## config.mk

```make
export PLATFORM = asap7
export DESIGN_NAME = fifo_push_arbiter
export DESIGN_NICKNAME = d
export VERILOG_FILES = /design/src/rtl/fifo_arb_pkg.sv /design/src/rtl/fifo_arb_pick.sv /design/src/rtl/fifo_push_arbiter.sv
export SDC_FILE = /design/constraint.sdc
export NUM_CORES = 1
export LEC_CHECK = 0
export ABC_AREA = 0
export BUFFER_PORTS_ARGS = -buffer_cell BUFx3_ASAP7_75t_R
export CORE_ASPECT_RATIO = 1.5
export CORE_UTILIZATION = 32
export CORNER = TC
export CTS_CLUSTER_SIZE = 8
export DETAILED_ROUTE_END_ITERATION = 8
export SYNTH_ARGS = -nofsm -noshare
export SYNTH_HDL_FRONTEND = slang
export SYNTH_HIERARCHICAL = 1
export SYNTH_MINIMUM_KEEP_SIZE = 0
export SYNTH_SLANG_ARGS = --single-unit
export TNS_END_PERCENT = 50
```

## constraint.sdc

```tcl
# times in ps, capacitances in fF
create_clock -name clk -period 295 [get_ports clk]
set_input_delay 29.5 -clock clk [delete_from_list [all_inputs] [get_ports clk]]
set_output_delay 29.5 -clock clk [all_outputs]
set_load 5 [all_outputs]
```

## src/rtl/fifo_arb_pkg.sv

```systemverilog
// Shared types and constants for the FIFO push arbiter: FSM states,
// requester index type and the default debug counter width.
package fifo_arb_pkg;

  localparam int FIFO_ARB_CNT_W = 16;

  typedef enum logic [1:0] {
    IDLE = 2'd0,
    PUSH = 2'd1,
    HOLD = 2'd2
  } arb_state_e;

  typedef logic req_idx_t;

endpackage

```

## src/rtl/fifo_arb_pick.sv

```systemverilog
// Combinational winner selection between the two push requesters.
// FIFO_ARB_FIXED_PRIO_EN selects fixed priority (req0 first); default is round-robin.
module fifo_arb_pick
  import fifo_arb_pkg::*;
(
  input  logic     req0,
  input  logic     req1,
  input  req_idx_t last_grant,
  input  logic     full,
  output logic     grant_valid,
  output req_idx_t grant_idx
);

`ifdef FIFO_ARB_FIXED_PRIO_EN
  logic unused_last_grant;
  assign unused_last_grant = last_grant;
`endif

  // NOTE: every output gets a default before any branch so no latch is inferred.
  always_comb begin
    grant_valid = !full && (req0 || req1);
    grant_idx   = 1'b0;
`ifdef FIFO_ARB_FIXED_PRIO_EN
    grant_idx = req0 ? 1'b0 : 1'b1;
`else
    if (req0 && req1) begin
      grant_idx = ~last_grant;
    end else begin
      grant_idx = req0 ? 1'b0 : 1'b1;
    end
`endif
  end

endmodule

```

## src/rtl/fifo_push_arbiter.sv

```systemverilog
// Two-producer arbiter driving the push side of the I/O FIFO (PUSH/HOLD pacing).
// Build option: define FIFO_ARB_FIXED_PRIO_EN for fixed priority instead of round-robin.
module fifo_push_arbiter
  import fifo_arb_pkg::*;
#(
  parameter int WIDTH = 8,
  parameter int CNT_W = FIFO_ARB_CNT_W
) (
  input  logic             clk,
  input  logic             rst,
  input  logic             req0,
  input  logic             req1,
  input  logic [WIDTH-1:0] data0,
  input  logic [WIDTH-1:0] data1,
  output logic             ack0,
  output logic             ack1,
  output logic             fifo_push_back,
  output logic [WIDTH-1:0] fifo_data_in,
  input  logic             fifo_full,
  output logic             busy,
  output logic [CNT_W-1:0] cnt0,
  output logic [CNT_W-1:0] cnt1
);

  arb_state_e       state;
  arb_state_e       state_next;
  logic [WIDTH-1:0] data_reg;
  req_idx_t         last_grant;
  logic             grant_valid;
  req_idx_t         grant_idx;
  logic             take;

  fifo_arb_pick u_pick (
    .req0        (req0),
    .req1        (req1),
    .last_grant  (last_grant),
    .full        (fifo_full),
    .grant_valid (grant_valid),
    .grant_idx   (grant_idx)
  );

  // A grant is only taken outside PUSH, which spaces pushes two cycles apart.
  always_comb begin
    state_next = state;
    take       = 1'b0;
    case (state)
      IDLE, HOLD: begin
        take       = grant_valid;
        state_next = grant_valid ? PUSH : IDLE;
      end
      PUSH:    state_next = HOLD;
      default: state_next = IDLE;
    endcase
  end

  // NOTE: sequential state uses non-blocking assignments; reset is synchronous and active-low.
  always_ff @(posedge clk) begin
    if (!rst) begin
      state          <= IDLE;
      data_reg       <= '0;
      fifo_push_back <= 1'b0;
      ack0           <= 1'b0;
      ack1           <= 1'b0;
      busy           <= 1'b0;
      cnt0           <= '0;
      cnt1           <= '0;
    end else begin
      state          <= state_next;
      fifo_push_back <= take;
      ack0           <= take && (grant_idx == 1'b0);
      ack1           <= take && (grant_idx == 1'b1);
      busy           <= (state_next != IDLE);
      if (take) begin
        data_reg <= grant_idx ? data1 : data0;
        if (grant_idx) cnt1 <= cnt1 + CNT_W'(1);
        else           cnt0 <= cnt0 + CNT_W'(1);
      end
    end
  end

`ifdef FIFO_ARB_FIXED_PRIO_EN
  assign last_grant = 1'b1;
`else
  // Reset value 1 lets requester 0 win the first tie.
  always_ff @(posedge clk) begin
    if (!rst) begin
      last_grant <= 1'b1;
    end else if (take) begin
      last_grant <= grant_idx;
    end
  end
`endif

  assign fifo_data_in = data_reg;

  a_no_back_to_back: assert property (
    @(posedge clk) disable iff (!rst) fifo_push_back |=> !fifo_push_back);

  a_no_push_when_full: assert property (
    @(posedge clk) disable iff (!rst) fifo_push_back |-> !$past(fifo_full));

endmodule
```

* Yosys cells after proc, flatten, opt, wreduce, memory -nomap -nowiden
Index checks and enable logic that the tools add are counted.
Word-level totals: register bits after elaboration 47, input bits 21, output and inout bits 44, logic and storage cells 32
Cells by class: add/subtract/negate cells 2, equality and inequality tests 2, multiplexer cells 6, bitwise gates (word level) 2, reductions and logical operators 11
Operators with widths (count):
- adder 16 x 1 -> 16 bit, second input constant | 2
- 2-to-1 mux 8 bit | 1
- logical AND 1 bit | 4
- 2-to-1 mux 1 bit | 4
- one-hot mux 2 bit (2 select lines) | 1
- AND reduction 2 bit | 2
- equality test 2 x 1 -> 1 bit, second input constant | 1
- equality test 2 bit, second input constant | 1
- logical NOT 2 bit | 1
- inverter 1 bit | 2
- nonzero test 2 bit | 1
- OR reduction 2 bit | 1
- logical NOT 1 bit | 1
- logical OR 1 bit | 1

* Longest topological paths before layout
Gate-level depths: netlist (run 1).
depth after elaboration 5, gate-level depth with buffers 7, gate-level depth less buffers 6

* Modules after synthesis
The synthesis (run 1) kept the hierarchy.
Modules (own cells, without submodules):
- fifo_push_arbiter | instances 1, cells an instance 258, area each 31.260 µm², sequential area each 13.414 µm²
- fifo_arb_pick | instances 1, cells an instance 4, area each 0.321 µm², sequential area each 0.000 µm²

* Least setup slack after synthesis (run 1)
OpenSTA, ideal clock, no wires.
kind register to register, start point reg last_grant, end point reg cnt0[14], setup time 20.8 ps, arrival 259.7 ps, required time 274.2 ps, path slack 14.6 ps, cell stages (with the launch flop) 8, path buffers 1, clock period less this slack 280.4 ps, cell sequence DFFHQNx1 -> INVx1 -> OAI21x1 -> OR3x1 -> OR4x1 -> BUFx3 -> OR3x1 -> AOI21x1
Between the ends: cells in the longest elaborated chain, start to end 4
RTL lines:
- start, declared | RTL line fifo_push_arbiter.sv:28 | req_idx_t last_grant;
- start signal, assigned | RTL line fifo_push_arbiter.sv:89 | last_grant <= grant_idx;
- inverter 1 bit | RTL line fifo_arb_pick.sv:27 | grant_idx = ~last_grant;
- 2-to-1 mux 1 bit | RTL line fifo_arb_pick.sv:26 | if (req0 && req1) begin
- named net grant_idx | RTL line fifo_push_arbiter.sv:30 | req_idx_t grant_idx;
- inverter 1 bit (no source line)
- AND reduction 2 bit (no source line)
- end signal, assigned | RTL line fifo_push_arbiter.sv:76 | else cnt0 <= cnt0 + CNT_W'(1);
- end, declared | RTL line fifo_push_arbiter.sv:21 | output logic [CNT_W-1:0] cnt0,
The timed path passes the listed nets, and every way through them passes these cells. A chain may end at the register's enable or synchronous reset.

* Worst setup path after layout (run 1)
start point reg cnt1[5], end point reg cnt1[9]
Between the ends: cells in the longest elaborated chain, start to end 1
RTL lines:
- start, declared | RTL line fifo_push_arbiter.sv:22 | output logic [CNT_W-1:0] cnt1
- start signal, assigned | RTL line fifo_push_arbiter.sv:75 | if (grant_idx) cnt1 <= cnt1 + CNT_W'(1);
- adder 16 x 1 -> 16 bit | RTL line fifo_push_arbiter.sv:75
Every way passes these cells.

==> results of run 1 <==
==> stage by stage <==
stage	power [mW]	cell area, µm²	hold slack [ps]	worst slack (ps)
2_1_floorplan	0.233	31.6	34.3	14.6
4_1_cts	0.336	40.3	13.9	32.8
3_5_place_dp	0.248	39.7	51.5	31.4
6_report	0.332	40.3	15.6	33.4
3_3_place_gp	0.248	39.7	51.0	33.2
5_1_grt	0.343	40.3	13.2	24.8
==> layout by cell type (no fill, tap or decap), types with 2 or more instances in the layout <==
master    instances
AND2x2           17
AND3x1           24
AND5x1            2
AO21x1           11
BUFx3            72
BUFx4             5
DFFHQNx1         46
INVx1            49
NAND2x1          21
OA211x2          10
OAI21x1          14
OR2x2            10
OR3x1            24
OR4x1             8
OR5x1             4
XNOR2x2           5
==> state kept, by name, summed over array words and instances, names as in the netlist <==
| register | flops |
|---|---|
| ack0 | 1 |
| ack1 | 1 |
| busy | 1 |
| cnt0 | 16 |
| cnt1 | 16 |
| fifo_data_in | 8 |
| last_grant | 1 |
| state | 2 |
==> worst max-delay path, stage by stage (launching register included) <==
cell	delay [ps]
DFFHQNx1	65
OR5x1	57
OR5x1	72
XNOR2x2	38
AND2x2	19
==> power groups by stage <==
stage | Clock [mW] | Combinational, mW | Sequential (mW)
2_1_floorplan | 0 | 0.0320 | 0.201
3_3_place_gp | 0 | 0.0473 | 0.201
3_5_place_dp | 0 | 0.0472 | 0.201
4_1_cts | 0.0950 | 0.0474 | 0.193
5_1_grt | 0.100 | 0.0493 | 0.194
6_report | 0.0922 | 0.0469 | 0.193
==> area by class of cell <==
type,instances,share of cell area
Tap cell,88,0.0637
Clock buffer,6,0.0156
Sequential cell,46,0.333
Inverter,50,0.0546
Multi-Input combinational cell,156,0.377
Timing Repair Buffer,72,0.156
==> kinds of logic (layout without fill, tap and decap cells) <==
kind of cell / after synthesis / after routing
DFF: 46 / 46
buffers and inverters: 60 / 128
xor gates and xnor gates: 5 / 5
AOI/OAI and AO/OA: 38 / 38
and+or+nand+nor: 113 / 113
==> worst paths after layout <==
| check | start | endpoint | slack, ps |
|---|---|---|---|
| hold reg to reg | state[1] | state[1] | 52 |
| setup reg to reg | cnt1[5] | cnt1[9] | 33 |
| setup / recovery | cnt1[5] | cnt1[9] | 33 |
| hold / removal | fifo_full | state[0] | 16 |
==> routing by layer <==
layer / vias up / GRT usage
M6: 0 / 0
M3: 115 / 0.104
M1: 993 / -
M5: 0 / 0.0318
M7: - / 0
M2: 1145 / 0.102
M4: 46 / 0.0220
==> impl_metrics.ini, run 1 <==
[flow_run]
drv_cap = 0

[floorplanning]
die_y_um = 14.2
coreArea_um2 = 95.6
die-area_um2 = 143
fp-row-count = 44
io_pins = 65
start_util = 0.330
dieWidth_um = 10.1

[power_and_ir_drop]
power_switching_mw = 0.0830
p_int_mw = 0.249
clkPwrFrac = 0.277
ir_worst_vdd_uv = 2790
power_leakage_nw = 39.5
power_density_nw_per_um2 = 8250
seqPwrFrac = 0.582
p_comb_frac = 0.141
swShare = 0.250

[yosys]
synth_top_cell_by_area = DFFHQNx1
post-synth-top-count-cell = INVx1
yosysUniqueCellTypes = 23
avgSynthCellArea_um2 = 0.121
synth_xor_area_frac = 0.0254
synth_comb_area_leader = simple AND/OR/NAND/NOR gates
synth_compound_area_frac = 0.129
synth_area_leaders = DFFHQNx1, INVx1, AND3x1
synthesis.nets = 283
synth_commonest_cells = INVx1, DFFHQNx1, AND3x1, OR3x1, NAND2x1
synth_simple_gate_area_frac = 0.327
synthAdderAreaFrac = 0
ys_ff_latch = 46
netlist_instances = 262
synth_top_cell_area_share = 0.425
synth.yosys.seq_area_share = 0.425
yosys_warnings = 33
ys.flop_type = DFFHQNx1
mappedNetlistArea_um2 = 31.6
synth_async_sr_flop_share = 0

[detailed_routing]
routedWlPerCell_um = 1.44
wl_m4_um = 45
wirelength_m2_um = 222
wl_um = 602
antenna_left = 0
vias = 2299
drc = 0
vias_per_cell = 5.50
topRoutingLayerUsed = M5
wl_m3_um = 289
firstDrtPassIters = 3
drt-initial-drc-count = 35

[finish]
final_core_util = 0.422
seqCellArea_um2 = 13.4
n_fill_cell = 519
layout.cells.non_filler = 418
area_growth_syn_to_layout_pct = 27.7
multi_input_area_um2 = 15.2
fin_nets = 352
layout-drive-gt1-share = 0.373
antennaDiodeCount = 0

[clock_network]
clock-root-buffer = BUFx4
ctsResizeCount = 0
hold_buffers = 0
clk_path_buf_depth = 2
clock_latency_ps = 57
cts_tree = built
postCtsSetupBuffers = 0
cts_htree_levels = 2
cts_buffers = 5
clock-sinks = 46
clkTransAtPathRegs_ps = 24

[global_routing]
grt_max_degree = 45
globalRouteTotalUtil = 0.0528
grt_pass1_wl_um = 964
grt_pass1_vias = 2207
gr-total-overflow = 0

[place]
dp.cells = 412
gp_congestion = 0.533
io_buffer_count = 64
dp_hpwl_um = 455

[sta]
finalCritPeriodShare = 0.887
rsz0062_at_grt = false
relSlewSlack = 0.675
min_period_ps = 262
max_freq_mhz = 3820
hold_violations = 0
maxSlewViolCount = 0
setup_viol = 0
tightest_slew_ps = 104
finClkSkew_ps = 3.27
tns_ps = 0

[hold_path]
min_path_cells = 4
hp-class = in2reg

[worst_setup_path]
endpoint_kind = flop
startpoint_type = flop
r2r_cells = 4
cp.arrival_ps = 308
critical_path_class = reg2reg
cp_max_fo = 6
worstPathRequired_ps = 341

[outcome]
status = complete, no violations
Note: power is estimated with default switching activity, not from simulation.
==> inputs of run 2 (changes only) <==
--- a/config.mk
+++ b/config.mk
@@ -7,9 +7,11 @@
 export LEC_CHECK = 0
 export ABC_AREA = 0
 export BUFFER_PORTS_ARGS = -buffer_cell BUFx3_ASAP7_75t_R
+export CAP_MARGIN = 40
 export CORE_ASPECT_RATIO = 1.5
 export CORE_UTILIZATION = 32
 export CORNER = TC
+export CTS_BUF_LIST = BUFx4_ASAP7_75t_R BUFx8_ASAP7_75t_R
 export CTS_CLUSTER_SIZE = 8
 export DETAILED_ROUTE_END_ITERATION = 8
 export SYNTH_ARGS = -nofsm -noshare
==> impl_metrics.ini, run 2 (synthesis results as in run 1) <==
[place]
dp_hpwl_um = 455
gp_congestion = 0.533
io_buffer_count = 64

[clock_network]
clock_latency_ps = 57
hold_buffers = 0
clock-root-buffer = BUFx4
cts_buffers = 5
clkTransAtPathRegs_ps = 24
clk_path_buf_depth = 2
cts_htree_levels = 2
postCtsSetupBuffers = 0
ctsResizeCount = 0
cts_tree = built
clock-sinks = 46

[global_routing]
grt_pass1_vias = 2207
gr-total-overflow = 0
grt_max_degree = 45
globalRouteTotalUtil = 0.0528
grt_pass1_wl_um = 964

[worst_setup_path]
cpPeakStageDelay_ps = 72
crit_start = cnt1[5]
r2r_cells = 4
crit_chain = OR5x1, OR5x1, XNOR2x2, AND2x2
cp_max_fo = 6
cp_top_family = simple AND/OR/NAND/NOR gates
critPathBufInv = 0
r2r-start = cnt1[5]
worstPathRequired_ps = 341
path_depth = 4
endpoint_kind = flop
cpMostUsedCell = OR5x1
cp.arrival_ps = 308
startpoint_type = flop
critical_path_class = reg2reg
cp_slowest_cell = OR5x1

[outcome]
status = complete, no violations

[power_and_ir_drop]
ir_worst_vdd_uv = 2790
power_leakage_nw = 39.6
power_density_nw_per_um2 = 8360

[finish]
final_common_cell = BUFx3
area_growth_syn_to_layout_pct = 27.8
final_cell_mix = BUFx3, INVx1, DFFHQNx1, OR3x1, AND3x1
fin_nets = 352
n_fill_cell = 518
layout-drive-gt1-share = 0.373
antennaDiodeCount = 0

[floorplanning]
io_pins = 65
fp-row-count = 44
dieWidth_um = 10.1
coreArea_um2 = 95.6
die_y_um = 14.2
die-area_um2 = 143
start_util = 0.330

[detailed_routing]
drc = 0
antenna_left = 0
wirelength_m2_um = 222
vias = 2299
firstDrtPassIters = 3
wl_um = 602
vias_per_cell = 5.50
drt-initial-drc-count = 35
routedWlPerCell_um = 1.44
wl_m3_um = 289
wl_m4_um = 45

[sta]
tightest_slew_ps = 104
fin_hold_ws_ps = 15.6
relSlewSlack = 0.675
min_period_ps = 262
setup_viol = 0
finalCritPeriodShare = 0.887
max_freq_mhz = 3820
hold_violations = 0
tns_ps = 0
finClkSkew_ps = 3.27
maxSlewViolCount = 0
rsz0062_at_grt = false

[hold_path]
hp-class = in2reg
min_path_cells = 4
min-delay-start = fifo_full

[flow_run]
drv_cap = 0
-- run 2: per-layer routing --
metal | global-route usage | part of all wire | up-vias
M2 | 0.102 | 0.37 | 1145
M5 | 0.0318 | 0.075 | 0
M3 | 0.104 | 0.48 | 115
M4 | 0.0220 | 0.075 | 46
M1 | - | - | 993
M7 | 0 | 0 | -
M6 | 0 | 0 | 0
-- run 2: path summary, 6_finish.rpt --
check / end / slack (ps)
min: state[0] / 16
max: cnt1[9] / 33
max reg2reg: cnt1[9] / 33
min reg2reg: state[1] / 52
-- run 2: area by class of cell --
cell class	instances	area, µm²	share of cell area
multi-input combinational	156	15.2	0.377
sequential	46	13.4	0.332
timing repair buffer	72	6.30	0.156
tap	88	2.57	0.0636
inverter	50	2.20	0.0545
clock buffer	6	0.685	0.0170
-- run 2: metrics by stage --
stage                     instance area (µm²)  total power [mW]  worst slack (ps)  cells   util
after floorplan                          31.6             0.233              14.6    262      -
after global placement                   39.7             0.248              33.2    412  0.415
after detailed placement                 39.7             0.248              31.4    412  0.415
after CTS                                40.4             0.341              32.7    418  0.422
after global routing                     40.4             0.348              24.8    418  0.422
final                                    40.4             0.337              33.2    418  0.422
-- run 2: worst min-delay path, cell delays in order --
cell and delay [ps]:
BUFx3 13, INVx2 5, OA21x2 17, AND3x1 21
-- run 2: report_power, final --
part	total, mW	internal, mW	switching, mW
Clock	0.0971	0.0423	0.0548
Sequential	0.193	0.190	0.00376
Combinational	0.0469	0.0227	0.0242
Total	0.337	0.255	0.0828
==> inputs of run 3 (changes only) <==
--- a/config.mk
+++ b/config.mk
@@ -8,12 +8,15 @@
 export ABC_AREA = 0
 export BUFFER_PORTS_ARGS = -buffer_cell BUFx3_ASAP7_75t_R
 export CAP_MARGIN = 40
+export CELL_PAD_IN_SITES_DETAIL_PLACEMENT = 1
+export CELL_PAD_IN_SITES_GLOBAL_PLACEMENT = 1
 export CORE_ASPECT_RATIO = 1.5
 export CORE_UTILIZATION = 32
 export CORNER = TC
 export CTS_BUF_LIST = BUFx4_ASAP7_75t_R BUFx8_ASAP7_75t_R
 export CTS_CLUSTER_SIZE = 8
 export DETAILED_ROUTE_END_ITERATION = 8
+export PLACE_DENSITY_LB_ADDON = 0.1
 export SYNTH_ARGS = -nofsm -noshare
 export SYNTH_HDL_FRONTEND = slang
 export SYNTH_HIERARCHICAL = 1
==> impl_metrics.ini, run 3 (synthesis results as in run 1) <==
[flow_run]
drv_cap = 0

[floorplanning]
fp-row-count = 44
start_util = 0.330
io_pins = 65
coreArea_um2 = 95.6
die_y_um = 14.2
dieWidth_um = 10.1
die-area_um2 = 143

[clock_network]
postCtsSetupBuffers = 0
cts_buffers = 5
cts_tree = built
cts_htree_levels = 2
ctsResizeCount = 0
clock-sinks = 46
clock_latency_ps = 58
clkTransAtPathRegs_ps = 26
hold_buffers = 0
clock-root-buffer = BUFx4
clk_path_buf_depth = 2

[finish]
n_fill_cell = 652
seqCellArea_um2 = 13.4
area_growth_syn_to_layout_pct = 29.3
antennaDiodeCount = 0
fin_nets = 357
layout-drive-gt1-share = 0.384
multi_input_area_um2 = 15.2
layout.cells.non_filler = 424
final_common_cell = BUFx3
final_cell_mix = BUFx3, INVx1, DFFHQNx1, OR3x1, AND3x1

[place]
gp_congestion = 0.538
dp.cells = 417
io_buffer_count = 64
dp_hpwl_um = 509

[sta]
fin_hold_ws_ps = 17.5
relSlewSlack = 0.637
tns_ps = 0
min_period_ps = 265
setup_viol = 0
max_freq_mhz = 3780
hold_violations = 0
maxSlewViolCount = 0
tightest_slew_ps = 116
finalCritPeriodShare = 0.898
finClkSkew_ps = 3.69
rsz0062_at_grt = false

[worst_setup_path]
cp_max_fo = 6
cp.arrival_ps = 320
worstPathRequired_ps = 350
endpoint_kind = flop
worstReg2RegEnd = cnt1[15]
critical_path_class = reg2reg
r2r-start = cnt1[7]
startpoint_type = flop
r2r_slack_ps = 30
r2r_cells = 4

[hold_path]
hp-class = in2reg
min_path_cells = 4
hold_path_end = state[0]
min-delay-start = fifo_full

[outcome]
status = complete, no violations

[detailed_routing]
vias_per_cell = 5.57
drc = 0
routedWlPerCell_um = 1.55
antenna_left = 0
drt-initial-drc-count = 42
wl_um = 658
firstDrtPassIters = 4
vias = 2362

[global_routing]
grt_max_degree = 45
gr-total-overflow = 0
globalRouteTotalUtil = 0.0586
grt_pass1_vias = 2403
grt_pass1_wl_mm = 1.07

[power_and_ir_drop]
power_leakage_nw = 40.5
power_density_nw_per_um2 = 8360
ir_worst_vdd_uv = 2700
run 3: layer usage:
layer | GRT usage | vias to the layer above | wire, µm
M1 | - | 1004 | -
M7 | 0 | - | 0
M3 | 0.122 | 85 | 331
M6 | 0 | 0 | 0
M2 | 0.110 | 1228 | 238
M4 | 0.0258 | 45 | 42
M5 | 0.0268 | 0 | 45
run 3: worst max path at each step:
stage / end / cells after the start / from / slack [ps]
2_1_floorplan: cnt0[14] / 7 / last_grant / 15
6_report: cnt1[15] / 4 / cnt1[7] / 30
3_5_place_dp: cnt0[13] / 7 / last_grant / 28
5_1_grt: cnt0[13] / 7 / last_grant / 18
3_3_place_gp: cnt0[13] / 7 / last_grant / 31
4_1_cts: cnt0[13] / 7 / last_grant / 29
run 3: metrics by stage:
| stage | power, mW | utilization | setup WS [ps] | cell area, µm² |
|---|---|---|---|---|
| after floorplan | 0.233 | - | 14.6 | 31.6 |
| after global placement | 0.250 | 0.420 | 31.0 | 40.1 |
| after detailed placement | 0.250 | 0.420 | 27.7 | 40.1 |
| after CTS | 0.344 | 0.427 | 29.2 | 40.8 |
| after global routing | 0.351 | 0.427 | 17.6 | 40.8 |
| final | 0.341 | 0.427 | 30.2 | 40.8 |
run 3: power by group:
group | internal (mW) | total, mW | switching [mW]
sequential | 0.190 | 0.193 | 0.00344
clock | 0.0428 | 0.0999 | 0.0570
combinational | 0.0234 | 0.0484 | 0.0250
total | 0.256 | 0.341 | 0.0854
run 3: worst max-delay path: stages, from the launching register on:
cell and delay [ps]:
DFFHQNx1 61, OR5x1 62, OR5x1 73, OR3x1 39, AO21x2 26
run 3: area by class of cell:
class	instances	area share
clock buffers	7	0.0175
repair buffers	77	0.165
well taps	88	0.0628
flip-flops and latches	46	0.328
inverters	50	0.0539
multi-input cells	156	0.372
